===== src/rtl/instr_fetch_queue_if.sv =====
// Bundle of the instruction-memory and decode-side handshake signals of the fetch queue.
// master = fetch queue, slave = memory/decode environment.
interface instr_fetch_queue_if;
    logic        IMemReq;
    logic [31:0] IMemAddr;
    logic        IMemAck;
    logic [31:0] IMemRData;
    logic        InstrValid;
    logic [31:0] Instr;
    logic [31:0] InstrPC;
    logic        InstrReady;
    logic        PCSrc;
    logic [31:0] BranchTarget;

    modport master (
        output IMemReq, IMemAddr, InstrValid, Instr, InstrPC,
        input  IMemAck, IMemRData, InstrReady, PCSrc, BranchTarget
    );

    modport slave (
        input  IMemReq, IMemAddr, InstrValid, Instr, InstrPC,
        output IMemAck, IMemRData, InstrReady, PCSrc, BranchTarget
    );
endinterface


===== src/rtl/instr_fetch_queue.sv =====
// Instruction fetch unit: one-outstanding req/ack fetch into a small prefetch FIFO,
// drained by decode over valid/ready; a PCSrc redirect flushes and restarts fetch.
module instr_fetch_queue #(
    parameter int          DEPTH    = 4,
    parameter logic [31:0] RESET_PC = 32'h0000_0000
) (
    input  logic                  CLK,
    input  logic                  nReset,
    instr_fetch_queue_if.master   bus
);
    // Handshakes: IMemReq/IMemAddr hold until the cycle IMemAck=1 (transfer on that edge);
    // the head entry transfers on any edge where InstrValid & InstrReady.
    localparam int PTR_W = (DEPTH > 1) ? $clog2(DEPTH) : 1;
    localparam int CNT_W = PTR_W + 1;
    localparam logic [CNT_W-1:0] DEPTH_C = CNT_W'(DEPTH);

    logic [31:0]      fetch_pc_q, fetch_pc_d;
    logic             req_q, req_d;
    logic [31:0]      addr_q, addr_d;
    logic             discard_q, discard_d;
    logic [CNT_W-1:0] count_q, count_d;
    logic [PTR_W-1:0] head_q, head_d;
    logic [PTR_W-1:0] tail_q, tail_d;
    logic [31:0]      instr_mem_q [DEPTH];
    logic [31:0]      pc_mem_q    [DEPTH];

    logic ack;
    logic pop;
    logic push;
    logic valid;

    assign valid = (count_q != '0);
    assign ack   = req_q & bus.IMemAck;
    assign pop   = valid & bus.InstrReady;
    // Redirect wins over push/pop; a discarded response is never enqueued.
    assign push  = ack & ~discard_q & ~bus.PCSrc;

    always_comb begin
        fetch_pc_d = fetch_pc_q;
        req_d      = req_q;
        addr_d     = addr_q;
        discard_d  = discard_q;
        count_d    = count_q;
        head_d     = head_q;
        tail_d     = tail_q;

        if (bus.PCSrc) begin
            count_d    = '0;
            head_d     = '0;
            tail_d     = '0;
            fetch_pc_d = bus.BranchTarget & ~32'h3;
            // An un-acked request in flight must have its response thrown away later.
            discard_d  = req_q & ~bus.IMemAck;
        end else begin
            if (pop) begin
                head_d = head_q + 1'b1;
            end
            if (push) begin
                tail_d = tail_q + 1'b1;
            end
            count_d = count_q - CNT_W'(pop) + CNT_W'(push);
            if (ack) begin
                if (discard_q) begin
                    discard_d = 1'b0;
                end else begin
                    fetch_pc_d = addr_q + 32'd4;
                end
            end
        end

        // Issue only when idle and the response is guaranteed a free slot.
        if (ack) begin
            req_d = 1'b0;
        end else if (!req_q && !bus.PCSrc && (count_q < DEPTH_C)) begin
            req_d  = 1'b1;
            addr_d = fetch_pc_q;
        end
    end

    always_ff @(posedge CLK or negedge nReset) begin
        if (!nReset) begin
            fetch_pc_q <= RESET_PC;
            req_q      <= 1'b0;
            addr_q     <= RESET_PC;
            discard_q  <= 1'b0;
            count_q    <= '0;
            head_q     <= '0;
            tail_q     <= '0;
            for (int i = 0; i < DEPTH; i++) begin
                instr_mem_q[i] <= '0;
                pc_mem_q[i]    <= '0;
            end
        end else begin
            fetch_pc_q <= fetch_pc_d;
            req_q      <= req_d;
            addr_q     <= addr_d;
            discard_q  <= discard_d;
            count_q    <= count_d;
            head_q     <= head_d;
            tail_q     <= tail_d;
            if (push) begin
                instr_mem_q[tail_q] <= bus.IMemRData;
                pc_mem_q[tail_q]    <= addr_q;
            end
        end
    end

    assign bus.IMemReq    = req_q;
    assign bus.IMemAddr   = addr_q;
    assign bus.InstrValid = valid;
    assign bus.Instr      = valid ? instr_mem_q[head_q] : 32'h0;
    assign bus.InstrPC    = valid ? pc_mem_q[head_q]    : 32'h0;
endmodule


===== src/flat_wrapper.sv =====
// flat-port wrapper written by rule: the top's interface ports become plain ports
module instr_fetch_queue_flat 
#(
    parameter int          DEPTH    = 4,
    parameter logic [31:0] RESET_PC = 32'h0000_0000
)
  (CLK, nReset, bus_IMemReq, bus_IMemAddr, bus_InstrValid, bus_Instr, bus_InstrPC, bus_IMemAck, bus_IMemRData, bus_InstrReady, bus_PCSrc, bus_BranchTarget);
  instr_fetch_queue_if bus_i ();
  input  logic CLK;
  input  logic nReset;
  output wire logic [$bits(bus_i.IMemReq)-1:0] bus_IMemReq;
  output wire logic [$bits(bus_i.IMemAddr)-1:0] bus_IMemAddr;
  output wire logic [$bits(bus_i.InstrValid)-1:0] bus_InstrValid;
  output wire logic [$bits(bus_i.Instr)-1:0] bus_Instr;
  output wire logic [$bits(bus_i.InstrPC)-1:0] bus_InstrPC;
  input wire logic [$bits(bus_i.IMemAck)-1:0] bus_IMemAck;
  input wire logic [$bits(bus_i.IMemRData)-1:0] bus_IMemRData;
  input wire logic [$bits(bus_i.InstrReady)-1:0] bus_InstrReady;
  input wire logic [$bits(bus_i.PCSrc)-1:0] bus_PCSrc;
  input wire logic [$bits(bus_i.BranchTarget)-1:0] bus_BranchTarget;
  assign bus_IMemReq = bus_i.IMemReq;
  assign bus_IMemAddr = bus_i.IMemAddr;
  assign bus_InstrValid = bus_i.InstrValid;
  assign bus_Instr = bus_i.Instr;
  assign bus_InstrPC = bus_i.InstrPC;
  assign bus_i.IMemAck = bus_IMemAck;
  assign bus_i.IMemRData = bus_IMemRData;
  assign bus_i.InstrReady = bus_InstrReady;
  assign bus_i.PCSrc = bus_PCSrc;
  assign bus_i.BranchTarget = bus_BranchTarget;
  instr_fetch_queue #(.DEPTH(DEPTH), .RESET_PC(RESET_PC)) u_core (.CLK(CLK), .nReset(nReset), .bus(bus_i));
endmodule

===== config.mk =====
export PLATFORM = ihp-sg13g2
export DESIGN_NAME = instr_fetch_queue_flat
export DESIGN_NICKNAME = d
export VERILOG_FILES = /design/src/rtl/instr_fetch_queue_if.sv /design/src/rtl/instr_fetch_queue.sv /design/src/flat_wrapper.sv
export SDC_FILE = /design/constraint.sdc
export NUM_CORES = 1
export LEC_CHECK = 0
export BUFFER_PORTS_ARGS = -buffer_cell sg13g2_buf_1
export CAP_MARGIN = 15
export CORE_MARGIN = 22
export CORE_UTILIZATION = 45
export DETAILED_ROUTE_END_ITERATION = 8
export HOLD_SLACK_MARGIN = 0.03
export PLACE_DENSITY = 0.61
export SLEW_MARGIN = 20
export SYNTH_ARGS = -nofsm -noshare
export SYNTH_HDL_FRONTEND = slang
export SYNTH_SLANG_ARGS = --single-unit
export TNS_END_PERCENT = 30

===== constraint.sdc =====
create_clock -name CLK -period 1.8 [get_ports CLK]
set_input_delay 0 -clock CLK [delete_from_list [all_inputs] [get_ports CLK]]
set_output_delay 0 -clock CLK [all_outputs]
set_load 0.02 [all_outputs]

===== ihp-sg13g2_excerpts/config.mk =====
# From ihp-sg13g2/config.mk (excerpt)
# The design's config.mk overrides what is set with ?=.
export DONT_USE_CELLS += \
sg13g2_lgcp_1 \
sg13g2_sighold \
sg13g2_slgcp_1 \
sg13g2_dfrbp_2
export IO_PLACER_V ?= Metal2
export IO_PLACER_H ?= Metal3
export CORE_MARGIN ?= 17.5
export PLACE_DENSITY ?= 0.65
export MIN_ROUTING_LAYER    ?= Metal2
export MAX_ROUTING_LAYER    ?= Metal5

===== ihp-sg13g2_excerpts/tech.lef =====
# From ihp-sg13g2/lef/sg13g2_tech.lef (excerpt)
LAYER Metal2
  TYPE ROUTING ;
  DIRECTION VERTICAL ;
  PITCH 0.48 ;
  WIDTH 0.20 ;
END Metal2
LAYER Metal3
  TYPE ROUTING ;
  DIRECTION HORIZONTAL ;
  PITCH 0.42 ;
  WIDTH 0.20 ;
END Metal3
LAYER Metal4
  TYPE ROUTING ;
  DIRECTION VERTICAL ;
  PITCH 0.48 ;
  WIDTH 0.20 ;
END Metal4
LAYER Metal5
  TYPE ROUTING ;
  DIRECTION HORIZONTAL ;
  PITCH 0.42 ;
  WIDTH 0.20 ;
END Metal5
# From ihp-sg13g2/lef/sg13g2_stdcell.lef (excerpt)
SITE CoreSite
  CLASS CORE ;
  SIZE 0.48 BY 3.78 ;
END CoreSite

===== ihp-sg13g2_excerpts/setRC.tcl =====
# From ihp-sg13g2/setRC.tcl (excerpt)
# Resistance in kohm and capacitance in pF, per um of wire. Final timing uses extracted values instead.
set_layer_rc -layer Metal2 -resistance 2.53519E-03 -capacitance 1.69121E-04
set_layer_rc -layer Metal3 -resistance 1.54329E-03 -capacitance 1.82832E-04
set_layer_rc -layer Metal4 -resistance 6.31424E-04 -capacitance 1.66454E-04
set_layer_rc -layer Metal5 -resistance 6.84051E-04 -capacitance 8.57431E-05
set_wire_rc -signal -resistance 2.07259E-03 -capacitance 1.73072E-04
set_wire_rc -clock -resistance 2.48603E-03 -capacitance 1.44812E-04

===== ihp-sg13g2_excerpts/cells.lib =====
/* An excerpt, not the whole library; the values are those that the flow read. Cells: for some kinds
   of gate, the type with the most total area after synthesis of the first run. It also covers part
   of the worst setup path after synthesis of the first run. Delay tables are given for some arcs of
   that path. Further tables are examples, with their first few index points only. Everything else
   is left out. */
/* ihp-sg13g2/lib/sg13g2_stdcell_typ_1p20V_25C.lib */
library (sg13g2_stdcell_typ_1p20V_25C) {
  delay_model : table_lookup;
  capacitive_load_unit (1,pf);
  leakage_power_unit : "1pW";
  time_unit : "1ns";
  voltage_unit : "1V";
  nom_temperature : 25;
  nom_voltage : 1.2;
  operating_conditions (sg13g2_stdcell_typ_1p20V_25C) {
    process : 1;
    temperature : 25;
    voltage : 1.2;
  }
  power_lut_template (POWER_7x7ds1) {
    variable_1 : input_transition_time;
    variable_2 : total_output_net_capacitance;
  }
  lu_table_template (TIMING_DELAY_7x7ds1) {
    variable_1 : input_net_transition;
    variable_2 : total_output_net_capacitance;
  }
  power_lut_template (passive_POWER_7x1ds1) {
    variable_1 : input_transition_time;
  }
  cell (sg13g2_and2_1) {
    area : 9.072;
    cell_leakage_power : 137.61;
    pin (X) {
      direction : "output";
      function : "(A*B)";
    }
    pin (A) {
      direction : "input";
      capacitance : 0.00254256;
      rise_capacitance : 0.00254437;
      fall_capacitance : 0.00254074;
    }
    pin (B) {
      direction : "input";
      capacitance : 0.00253612;
      rise_capacitance : 0.0025895;
      fall_capacitance : 0.00248274;
    }
  }
  cell (sg13g2_buf_16) {
    area : 45.36;
    cell_leakage_power : 1385.39;
    pin (X) {
      direction : "output";
      function : "A";
      timing () {
        related_pin : "A";
        timing_sense : positive_unate;
        timing_type : combinational;
        cell_rise (TIMING_DELAY_7x7ds1) {
          index_1 ("0.0186, 0.0966, 0.174, 0.3294, 0.6408, 1.263, 2.5074");
          index_2 ("0.001, 0.3744, 0.624, 1.0368, 1.728, 2.88, 4.8");
          values ( \
            "0.0559696, 0.129942, 0.174003, 0.246122, 0.366899, 0.567565, 0.901839", \
            "0.09361, 0.168776, 0.212744, 0.284899, 0.405533, 0.606663, 0.940961", \
            "0.118026, 0.195208, 0.238981, 0.311206, 0.431669, 0.632459, 0.966917", \
            "0.153532, 0.234971, 0.278392, 0.350112, 0.470125, 0.670778, 1.00496", \
            "0.20233, 0.294003, 0.336776, 0.408536, 0.527923, 0.72739, 1.06152", \
            "0.267844, 0.375442, 0.419163, 0.490642, 0.60992, 0.808407, 1.14129", \
            "0.357741, 0.487835, 0.534002, 0.609052, 0.728364, 0.926306, 1.25873" \
          );
        }
      }
    }
    pin (A) {
      direction : "input";
      capacitance : 0.0170499;
      rise_capacitance : 0.0173358;
      fall_capacitance : 0.016764;
    }
  }
  cell (sg13g2_dfrbpq_1) {
    area : 48.9888;
    cell_leakage_power : 510.516;
    pin (Q) {
      direction : "output";
      function : "IQ";
      timing () {
        related_pin : "CLK";
        timing_sense : non_unate;
        timing_type : rising_edge;
        cell_rise (TIMING_DELAY_7x7ds1) {
          index_1 ("0.0186, 0.0966, 0.174, 0.3294, 0.6408, 1.263, 2.5074");
          index_2 ("0.001, 0.0234, 0.039, 0.0648, 0.108, 0.18, 0.3");
          values ( \
            "0.156312, 0.221556, 0.264872, 0.336742, 0.456284, 0.655461, 0.98727", \
            "0.193883, 0.259702, 0.303134, 0.374646, 0.494267, 0.693571, 1.02603", \
            "0.219552, 0.28525, 0.328671, 0.400172, 0.519756, 0.718981, 1.05283", \
            "0.258003, 0.323679, 0.367198, 0.438686, 0.558207, 0.75734, 1.0894", \
            "0.313349, 0.378983, 0.422406, 0.494019, 0.613563, 0.812697, 1.14462", \
            "0.389671, 0.455303, 0.498808, 0.570266, 0.689911, 0.889149, 1.22102", \
            "0.492522, 0.55849, 0.601935, 0.673454, 0.793027, 0.992345, 1.32417" \
          );
        }
      }
    }
    pin (CLK) {
      direction : "input";
      capacitance : 0.00276968;
      rise_capacitance : 0.00296935;
      fall_capacitance : 0.00253673;
      internal_power () {
        rise_power (passive_POWER_7x1ds1) {
          index_1 ("0.0186, 0.0966");
          values ( \
            "0.0110468, 0.0106605" \
          );
        }
      }
    }
    pin (D) {
      direction : "input";
      capacitance : 0.00141962;
      rise_capacitance : 0.00140953;
      fall_capacitance : 0.00142972;
    }
    pin (RESET_B) {
      direction : "input";
      capacitance : 0.00508666;
      rise_capacitance : 0.00509659;
      fall_capacitance : 0.00507838;
    }
    ff (IQ,IQN) {
      clear : "RESET_B'";
      clocked_on : "CLK";
      next_state : "D";
    }
  }
  cell (sg13g2_mux2_1) {
    area : 18.144;
    cell_leakage_power : 246.339;
    pin (X) {
      direction : "output";
      function : "(!S*A0)+(S*A1)";
      internal_power () {
        related_pin : "S";
        rise_power (POWER_7x7ds1) {
          index_1 ("0.0186, 0.0966, 0.174");
          index_2 ("0.001, 0.0234");
          values ( \
            "0.00907677, 0.00945737", \
            "0.00898543, 0.00934673", \
            "0.00895423, 0.00924473" \
          );
        }
      }
    }
    pin (A0) {
      direction : "input";
      capacitance : 0.00278055;
      rise_capacitance : 0.00282301;
      fall_capacitance : 0.00273808;
    }
    pin (A1) {
      direction : "input";
      capacitance : 0.00288461;
      rise_capacitance : 0.0029269;
      fall_capacitance : 0.00284232;
    }
    pin (S) {
      direction : "input";
      capacitance : 0.00505031;
      rise_capacitance : 0.00509659;
      fall_capacitance : 0.00500403;
    }
  }
  cell (sg13g2_nand3b_1) {
    area : 12.7008;
    pin (Y) {
      direction : "output";
      function : "!(!A_N*B*C)";
      timing () {
        related_pin : "B";
        timing_sense : negative_unate;
        timing_type : combinational;
        cell_fall (TIMING_DELAY_7x7ds1) {
          index_1 ("0.0186, 0.0966, 0.174, 0.3294, 0.6408, 1.263, 2.5074");
          index_2 ("0.001, 0.0234, 0.039, 0.0648, 0.108, 0.18, 0.3");
          values ( \
            "0.0562315, 0.19242, 0.285745, 0.439816, 0.697499, 1.12695, 1.84265", \
            "0.0810279, 0.225939, 0.319727, 0.47418, 0.73225, 1.16213, 1.87851", \
            "0.0980159, 0.25704, 0.352557, 0.507577, 0.765987, 1.19567, 1.91296", \
            "0.121287, 0.31072, 0.413477, 0.572987, 0.832639, 1.26295, 1.97972", \
            "0.153734, 0.397579, 0.516569, 0.692803, 0.964421, 1.39853, 2.11516", \
            "0.200712, 0.527741, 0.677613, 0.888549, 1.195, 1.65775, 2.38904", \
            "0.271947, 0.712413, 0.913553, 1.18291, 1.56147, 2.09513, 2.89043" \
          );
        }
      }
    }
    pin (A_N) {
      direction : "input";
      capacitance : 0.00222256;
      rise_capacitance : 0.00225252;
      fall_capacitance : 0.00219259;
    }
    pin (B) {
      direction : "input";
      capacitance : 0.00297309;
      rise_capacitance : 0.00307879;
      fall_capacitance : 0.00286738;
    }
    pin (C) {
      direction : "input";
      capacitance : 0.00298984;
      rise_capacitance : 0.00311115;
      fall_capacitance : 0.00286853;
    }
  }
}

# Cells and area after synthesis of the first run, for the excerpt's cell types

Instances and area:

| library cell                  | number | area of all instances (um^2) |
|---|---|---|
| dfrbpq_1                      | 329    | 16117.3 |
| mux2_1                        | 274    | 4971.5 |
| buf_16                        | 24     | 1088.6 |
| and2_1                        | 68     | 616.9 |
| nand3b_1                      | 3      | 38.1 |
| types not in the excerpt (32) | 467    | 6405.8 |
| all cells                     | 1165   | 29238.2 |

# Worst setup path after synthesis of the first run, arc by arc

OpenSTA, ideal clock, no wires.

Path kind: register to register
Launch clock arrival: 0.0000 ns

Arc by arc:

| library cell | timing arc | transitions | slew at the input (ns) | fanout | output load (pF) | cell delay (ns) |
|---|---|---|---|---|---|---|
| dfrbpq_1     | CLK->Q     | rise->rise  | 0.0000                 | 6      | 0.0352           | 0.2453 |
| nand3b_1     | B->Y       | rise->fall  | 0.1506                 | 1      | 0.0036           | 0.1105 |
| buf_4        | A->X       | fall->fall  | 0.0715                 | 10     | 0.0270           | 0.1061 |
| nand2b_2     | A_N->Y     | fall->fall  | 0.0369                 | 1      | 0.0036           | 0.0989 |
| buf_4        | A->X       | fall->fall  | 0.0448                 | 9      | 0.0279           | 0.0938 |
| nor3_2       | C->Y       | fall->rise  | 0.0367                 | 1      | 0.0087           | 0.0868 |
| buf_8        | A->X       | rise->rise  | 0.0952                 | 10     | 0.1244           | 0.1420 |
| buf_16       | A->X       | rise->rise  | 0.0757                 | 10     | 0.0510           | 0.0936 |
| mux2_1       | S->X       | rise->fall  | 0.0291                 | 1      | 0.0014           | 0.1444 |

Arrival: 1.1213 ns
Data required time: 1.6776 ns
Slack: 0.5563 ns

==> key figures, run 1 <==
Timing
  – Max-slew headroom: 0.8584
  – Final setup vio count: 0
  – Final min period: 1.624 ns
  – RSZ-0062 raised after global routing: no
  – Max-fanout violation count: 0
  – Slew @ Worst Pin: 0.3551 ns
  – Final worst path period share: 0.9020
  – Final Skew: 0.01126 ns
  – Slew Viols, Final: 0
  – Total negative slack: 0 ns
  – Final hold vios: 0
  – Fmax achieved: 0.6159 GHz

CTS
  – CTS tree: done
  – CTS sink count: 329
  – Clk Latency, worst-skew pair: 0.32 ns
  – H-tree depth: 3
  – Max Buffers Root-to-Sink: 3
  – TritonCTS Buffers: 51
  – CTS-repair resized insts: 0
  – Root buffer cell: buf_8
  – Worst-path clk slew: 0.03 ns

GRT
  – All-Layer GR Usage: 0.08029
  – Largest net degree at the start of global routing: 9
  – Initial antenna violation count: 0
  – Number of global-route vias before repair: 11430
  – First-pass GRT wire length: 84280 um
  – Total gr overflow: 0

Yosys
  – Mapped Nets: 1234
  – Library cells used by synthesis: 37
  – Synthesized area per cell: 25.10 sq um
  – Seq cells post-synth: 329
  – Register area share after synthesis: 0.5512
  – Synth Flop Type: dfrbpq_1
  – Most common library cells after synthesis: dfrbpq_1 (329), mux2_1 (274), and2_1 (68)
  – Mapped Cells: 1165
  – Most common cell in the netlist: dfrbpq_1
  – Synthesized area: 29240 sq um
  – Cell accounting for the most synthesized area: dfrbpq_1
  – Main area contributors after synthesis: dfrbpq_1 (55%), mux2_1 (17%), mux4_1 (8.3%)
  – Top cell type's share of synthesized area: 0.5512
  – Yosys warning total: 1

Detailed routing
  – Routed WL per cell: 35.50 um
  – DR vias/cell: 6.635
  – Total number of vias: 10280
  – 1st-pass router iterations: 5
  – DR iter-0 viols: 380
  – DRT Wirelength: 54990 um
  – DRC viols: 0
  – ANT nets after route: 0

Power and ir drop
  – Worst VDD drop: 8581 uV
  – P per Cell Area: 647.6 nW/um^2
  – Leak: 2173 nW

Job
  – Max cap viols: 0

Floorplanning
  – Boundary Pins: 167
  – Initial Utilization: 0.4538
  – # rows: 67
  – Die Y-Extent: 298.9 um
  – Die Area: 89340 sq um
  – Die width: 298.9 um
  – Tapcells: 0
  – Core area: 64430 sq um

Place
  – I/O Buffers: 164
  – HPWL after DPL: 40760 um
  – GP Congestion: 0.5057
  – Placed instance count: 1424

Setup path
  – CP max FO: 8
  – Critical Path AT: 1.62 ns
  – CP endpoint kind: primary output
  – Worst r2r path cells: 7
  – CP most frequent cell: buf_1
  – Worst path cell trace: buf_1 -> buf_2 -> mux4_1 -> and2_1 -> buf_1
  – Crit-path slowest cell: dfrbpq_1
  – Max stage delay on crit path: 0.34 ns
  – Worst Setup Start Kind: flip-flop
  – WS Path Type: flip-flop to primary output
  – CP Data Required Time: 1.80 ns

Final layout
  – Number of fill cells in the layout: 3340
  – Ratio of cells with drive above 1 in the final layout: 0.07811
  – Fin nets: 1612
  – Core Util, Final: 0.5229
  – Cell Count, Final, Fillers Out: 1549
  – N_diodes: 0
  – P&R area growth vs syn: 15.22%

Hold path
  – Hold/Removal Path Class: primary input to asynchronous set/reset pin

Run status
  – Outcome: complete, no violations
-- power breakdown --
group	internal, mW	total [mW]	switching, mW
clock network	4.30	6.48	2.18
registers	11.8	12.3	0.560
logic	1.67	3.00	1.33
-- registers in the layout (all words and copies together), names as in the netlist --
register and count:
u_core.instr_mem_q 128, u_core.count_q 3, u_core.bus.IMemReq 1, u_core.bus.IMemAddr 32, u_core.head_q 2, u_core.tail_q 2
u_core.pc_mem_q 128, u_core.discard_q 1, u_core.fetch_pc_q 32
-- cells in the final DEF, fill, tap and decap left out, types with 3 or more instances in the layout --
cell           count
dfrbpq_1         329
buf_1            322
mux2_1           274
and2_1            68
dlygate4sd3_1     66
mux4_1            64
o21ai_1           52
buf_16            49
buf_2             39
nand2_1           37
inv_1             25
nor3_1            24
nand4_1           22
nand3_1           22
a22oi_1           22
nor2b_1           20
buf_8             18
nor2_1            13
xnor2_1           12
a21oi_1            9
or4_1              9
nor4_1             7
xor2_1             6
and4_1             6
buf_4              6
nand2b_1           5
and3_1             4
nand3b_1           3
-- stage by stage --
step / cell area, sq um / total power, mW / setup slack (ns) / hold slack [ns]
2_1_floorplan: 29240 / 14.45 / 0.5563 / 0.09701
3_3_place_gp: 30170 / 15.30 / 0.3239 / 0.1809
3_5_place_dp: 30170 / 15.35 / 0.2852 / 0.1832
4_1_cts: 33690 / 21.94 / 0.1143 / 0.06550
5_1_grt: 33690 / 22.51 / 0.01959 / 0.06219
6_report: 33690 / 21.82 / 0.1763 / 0.08424
-- cell families after synthesis --
family	synth area share
mux	0.2534
simple gates	0.08260
flops	0.5512
compound gates	0.02895
xor+xnor	0.008936
buf+inv	0.07484
-- worst max-delay path: cells and delay by family (launching register included) --
kind | cells | cell delay, ns
buffers and inverters | 3 | 0.57
flip-flops | 1 | 0.34
multiplexers | 1 | 0.31
AND/OR/NAND/NOR | 1 | 0.09
-- final cells by class --
type / count / area [sq um] / area share
clock buffer: 58 / 2435 / 0.07227
clock inverter: 1 / 5.443 / 0.0001616
inverter: 24 / 130.6 / 0.003878
multi-input combinational: 695 / 10930 / 0.3245
sequential: 329 / 16120 / 0.4784
timing repair buffer: 442 / 4068 / 0.1207
-- layer usage --
layer	GRT usage	up-vias	routed length (um)
Metal4	0.002021	0	1050
Metal2	0.1934	4854	28850
Metal3	0.1321	126	25080
Metal1	-	5297	-
Metal5	0	-	0
-- timing repair --
action / 4_1_cts / 5_1_grt
endpoints found under the hold margin: 163 / 0
hold buffers: 66 / 0
setup buffers: 0 / 0
-- final timing paths --
path	from	to	slack [ns]
worst min register to register	u_core.fetch_pc_q[22]	u_core.bus.IMemAddr[22]	0.28
min in group CLK	bus_BranchTarget[2]	u_core.fetch_pc_q[2]	0.24
worst max register to register	u_core.bus.IMemReq	u_core.fetch_pc_q[11]	0.23
worst max-delay path	u_core.head_q[0]	bus_Instr[30]	0.18
worst min-delay path	nReset	u_core.pc_mem_q[7]	0.08
max in group asynchronous	nReset	u_core.pc_mem_q[29]	1.09
No activity file was read; power rests on OpenSTA's default activity.
==> run 2: changes to the inputs <==
- BUFFER_PORTS_ARGS: -buffer_cell sg13g2_buf_1 -> unset
- DONT_BUFFER_PORTS: unset -> 1
- PLACE_DENSITY: 0.61 -> 0.58
==> run 2 against run 1 <==
The flow now finishes with violations (negative hold slack, max-fanout violations); register-to-register slack worse by 0.097 ns; die area did not move; first-iteration DRC count grew 22%; final cell count fell by 13%; flip-flop and latch count stayed put; via count is 7.1% lower; count of clock-buffer cells in the layout unchanged; sequential power is essentially flat; critical endpoint is now u_core.fetch_pc_q[2]; highest routed layer is now Metal5.
==> key figures, run 2 (synthesized netlist as in run 1, its figures left out) <==
Power and ir drop
  – Worst VDD drop: 10780 uV
  – P per Cell Area: 668.7 nW/um^2
  – Leak: 2257 nW

Place
  – Placed instance count: 1191
  – HPWL after DPL: 36780 um
  – Placed Area: 28470 sq um
  – I/O Buffers: 0
  – GP Congestion: 0.5043

GRT
  – All-Layer GR Usage: 0.07873
  – Total gr overflow: 0
  – Number of global-route vias before repair: 10610
  – GR Layer Usage Metal3: 0.1357
  – First-pass GRT wire length: 81470 um
  – GRT Metal4 Usage: 0
  – GRT busiest layer: Metal2
  – Initial antenna violation count: 0
  – Metal2 global-route usage: 0.1838
  – Largest net degree at the start of global routing: 330

Final layout
  – Footprint of the multi-input gates: 10930 sq um
  – Fin nets: 1403
  – Most frequent cells in the layout: dfrbpq_1 (328), mux2_1 (274), buf_1 (113)
  – Ratio of cells with drive above 1 in the final layout: 0.08358
  – Number of fill cells in the layout: 3371
  – Final instance area: 32280 sq um
  – P&R area growth vs syn: 10.40%
  – Cell Count, Final, Fillers Out: 1340
  – N_diodes: 0
  – Top Registers: u_core.instr_mem_q: 128 flops, u_core.pc_mem_q: 128 flops
  – Commonest non-fill, non-tap cell in the layout: dfrbpq_1
  – Sequential Area: 16120 sq um

Timing
  – Slew @ Worst Pin: 0.7893 ns
  – Final setup vio count: 0
  – RSZ-0062 raised after global routing: no
  – Hold_ws: -0.1378 ns
  – Final hold vios: 148
  – Slew Viols, Final: 0
  – Final Skew: 0.01107 ns
  – Max-slew headroom: 0.6852
  – Max-fanout violation count: 1
  – Total negative slack: 0 ns
  – Final worst path period share: 0.9260
  – Fmax achieved: 0.5999 GHz
  – Final min period: 1.667 ns

CTS
  – H-tree depth: 3
  – TritonCTS Buffers: 51
  – Root buffer cell: buf_8
  – Max Buffers Root-to-Sink: 3
  – Clk Latency, worst-skew pair: 0.32 ns
  – CTS sink count: 329
  – Worst-path clk slew: 0.03 ns
  – CTS tree: done

Run status
  – Outcome: finished, violations left
  – Failing checks: negative hold slack, max-fanout violations

Setup path
  – CP Data Required Time: 2.01 ns
  – WS Path Type: flip-flop to flip-flop
  – CP max FO: 7
  – CP endpoint kind: flip-flop
  – Critical Path AT: 1.87 ns
  – Worst Setup Start Kind: flip-flop

Job
  – Max cap viols: 0

Detailed routing
  – 1st-pass router iterations: 5
  – Total number of vias: 9545
  – DR vias/cell: 7.123
  – DRT Wirelength: 54820 um
  – DRC viols: 0
  – DR iter-0 viols: 465
  – ANT nets after route: 0
  – Routed WL per cell: 40.91 um

Floorplanning
  – Die width: 298.9 um
  – # rows: 67
  – Initial Utilization: 0.4538
  – Tapcells: 0
  – Core area: 64430 sq um
  – Die Y-Extent: 298.9 um
  – Boundary Pins: 167
  – Die Area: 89340 sq um

Hold path
  – Hold/Removal Path Class: primary input to asynchronous set/reset pin
[run 2: cell count changes in the layout (fill, tap and decap cells not counted)]
cell           change
buf_8              +2
dfrbpq_1           -1
buf_1            -209
buf_4              -1
inv_2              +1
buf_2             -12
dlygate4sd3_1     +11
dfrbpq_2           +1
inv_1              -1
[run 2: per-layer routing]
| metal | wire length, um | up-vias |
|---|---|---|
| Metal1 | - | 4876 |
| Metal2 | 28220 | 4566 |
| Metal3 | 25950 | 101 |
| Metal4 | 613 | 2 |
| Metal5 | 35 | - |
[run 2: layout make-up]
class | instances | area share
flip-flops and latches | 329 | 0.4994
multi-input cells | 695 | 0.3387
repair buffers | 233 | 0.08223
clock buffers | 58 | 0.07543
inverters | 24 | 0.004103
clock inverters | 1 | 0.0001686
[run 2: what timing repair did]
item / 4_1_cts / 5_1_grt
resized for setup: 0 / 2
hold buffers: 75 / 2
hold endpoints to repair: 169 / 3
setup buffers: 0 / 1
endpoints found under the setup margin: 0 / 28
[run 2: path summary, 6_finish.rpt]
path | start | endpoint | cells after the start | slack [ns]
max in group asynchronous | nReset | u_core.pc_mem_q[1] | 1 | 0.87
worst max-delay path | u_core.discard_q | u_core.fetch_pc_q[2] | 8 | 0.13
worst min register to register | u_core.fetch_pc_q[18] | u_core.bus.IMemAddr[18] | 2 | 0.28
min in group CLK | bus_PCSrc | u_core.fetch_pc_q[10] | 4 | 0.09
worst max register to register | u_core.discard_q | u_core.fetch_pc_q[2] | 8 | 0.13
worst min-delay path | nReset | u_core.instr_mem_q[84] | 0 | -0.14
[run 2: worst max-delay path: stages, from the launching register on]
cell	delay, ns
dfrbpq_1	0.19
nand3b_1	0.24
buf_1	0.18
buf_1	0.15
buf_1	0.17
nor2_1	0.08
a21oi_1	0.05
o21ai_1	0.10
dlygate4sd3_1	0.39
[run 2: power by group]
group | internal, mW | switching [mW] | total [mW]
clock network | 4.30 | 2.22 | 6.53
registers | 11.8 | 0.566 | 12.3
logic | 1.55 | 1.17 | 2.72
total | 17.6 | 3.96 | 21.6
[run 2: metrics by stage]
| stage | setup slack, ns | hold slack [ns] | utilization | power [mW] |
|---|---|---|---|---|
| 5_1_grt | 0.002434 | 0.06566 | 0.5010 | 22.27 |
| 3_5_place_dp | 0.1157 | 0.1252 | 0.4418 | 15.01 |
| 4_1_cts | 0.04085 | 0.04603 | 0.4987 | 21.69 |
| 6_report | 0.1331 | -0.1378 | 0.5010 | 21.59 |
| 2_1_floorplan | 0.5563 | 0.09701 | - | 14.45 |
| 3_3_place_gp | 0.1915 | 0.1182 | 0.4418 | 14.98 |
==> run 3: changes to the inputs <==
- CORE_UTILIZATION: 45 -> 46
- PLACE_DENSITY: 0.58 -> 0.59
==> run 3 against run 2 <==
The run ends with negative hold slack unresolved; flip-flop and latch count unchanged; global-route usage up 0.13 points; register-to-register slack lost 0.02 ns; final cell count rose by 0.97%; final area grew 1.1%; critical path depth unchanged; clock skew fell by 0.0033 ns; critical path type unchanged; largest power group unchanged; maximum frequency decreased by 1.4%; sequential power about the same.
==> key figures, run 3 (synthesized netlist as in run 1, its figures left out) <==
CTS
  – Root buffer cell: buf_8
  – TritonCTS Buffers: 51
  – CTS tree: done
  – Max Buffers Root-to-Sink: 3
  – Clk Latency, worst-skew pair: 0.32 ns
  – H-tree depth: 3
  – CTS sink count: 329
  – Worst-path clk slew: 0.03 ns

Floorplanning
  – Die width: 296.1 um
  – # rows: 66
  – Die Area: 87680 sq um
  – Die Y-Extent: 296.1 um
  – Core area: 62870 sq um
  – Boundary Pins: 167
  – Initial Utilization: 0.4651
  – Tapcells: 0

Place
  – HPWL after DPL: 37240 um
  – I/O Buffers: 0
  – GP Congestion: 0.5126
  – Placed instance count: 1181

Timing
  – Slew Viols, Final: 0
  – Max-fanout violation count: 0
  – Fmax achieved: 0.5916 GHz
  – Final worst path period share: 0.9390
  – Final setup vio count: 0
  – Hold_ws: -0.1175 ns
  – Final min period: 1.690 ns
  – Max-slew headroom: 0.6816
  – RSZ-0062 raised after global routing: no
  – Slew @ Worst Pin: 0.7984 ns
  – Total negative slack: 0 ns
  – Final hold vios: 58
  – Final Skew: 0.007737 ns

GRT
  – First-pass GRT wire length: 81780 um
  – Total gr overflow: 0
  – Largest net degree at the start of global routing: 306
  – All-Layer GR Usage: 0.08007
  – Initial antenna violation count: 0
  – Number of global-route vias before repair: 10400

Final layout
  – Top Registers: u_core.instr_mem_q: 128 flops, u_core.pc_mem_q: 128 flops
  – Core Util, Final: 0.5189
  – Fin nets: 1416
  – Most frequent cells in the layout: dfrbpq_1 (329), mux2_1 (274), dlygate4sd3_1 (102)
  – N_diodes: 0
  – Ratio of cells with drive above 1 in the final layout: 0.08500
  – Commonest non-fill, non-tap cell in the layout: dfrbpq_1
  – Cell Count, Final, Fillers Out: 1353
  – P&R area growth vs syn: 11.57%

Detailed routing
  – Routed WL per cell: 40.40 um
  – DRT Wirelength: 54660 um
  – Total number of vias: 9578
  – 1st-pass router iterations: 4
  – DRC viols: 0
  – ANT nets after route: 0
  – DR iter-0 viols: 466
  – DR vias/cell: 7.079

Run status
  – Failing checks: negative hold slack
  – Outcome: finished, violations left

Setup path
  – CP max FO: 8
  – CP Data Required Time: 1.99 ns
  – Critical Path AT: 1.88 ns
  – Worst Setup Start Kind: flip-flop
  – CP endpoint kind: flip-flop
  – WS Path Type: flip-flop to flip-flop

Power and ir drop
  – P per Cell Area: 663.2 nW/um^2
  – Worst VDD drop: 19700 uV
  – Leak: 2151 nW

Job
  – Max cap viols: 0

Hold path
  – Hold/Removal Path Class: primary input to asynchronous set/reset pin
==> run 3: power breakdown <==
part	total (mW)	internal [mW]	switching, mW
clock	6.51	4.30	2.21
sequential	12.3	11.8	0.549
combinational	2.80	1.61	1.19
==> run 3: what timing repair did <==
action	CTS	global route
setup buffers	0	0
resized for setup	0	1
hold buffers	101	1
endpoints found under the hold margin	171	2
endpoints found under the setup margin	0	1
==> run 3: final timing paths <==
kind	start	end	slack, ns	cells past startpoint
max	u_core.discard_q	u_core.fetch_pc_q[23]	0.11	8
min	nReset	u_core.instr_mem_q[24]	-0.12	0
min reg2reg	u_core.fetch_pc_q[27]	u_core.bus.IMemAddr[27]	0.27	2
max in group asynchronous	nReset	u_core.instr_mem_q[86]	1.22	3
min in group CLK	bus_PCSrc	u_core.fetch_pc_q[27]	0.06	4
max reg2reg	u_core.discard_q	u_core.fetch_pc_q[23]	0.11	8
==> run 3: per-stage QoR <==
step	setup slack [ns]	area (sq um)	hold WS (ns)	power, mW
CTS	0.08322	32520	0.06291	21.74
floorplan	0.5563	29240	0.09701	14.45
global route	0.02395	32620	0.09780	22.32
detailed placement	0.2591	28440	0.1056	15.02
global placement	0.2944	28440	0.1007	14.97
finish	0.1097	32620	-0.1175	21.63
==> run 3: worst max-delay path, cell delays in order (launching register included) <==
cell and delay, ns:
dfrbpq_1 0.19, nand3b_1 0.13, buf_1 0.19, buf_2 0.17
buf_1 0.15, buf_1 0.17, a22oi_1 0.10, dlygate4sd3_1 0.39
nand3_1 0.07
==> run 3: cell type report <==
cell class | instances | area, sq um
Clock buffer | 58 | 2435
Inverter | 24 | 130.6
Clock inverter | 1 | 5.443
Fill cell | 3231 | 30250
Timing Repair Buffer | 246 | 3001
Sequential cell | 329 | 16120
Multi-Input combinational cell | 695 | 10930
==> run 3: per-layer routing <==
metal   routed length, um  GRT usage  vias up
Metal1                  -          -     4896
Metal2              28640     0.1942     4563
Metal3              25170     0.1316      119
Metal4                847  0.0008773        0
Metal5                  0          0        -
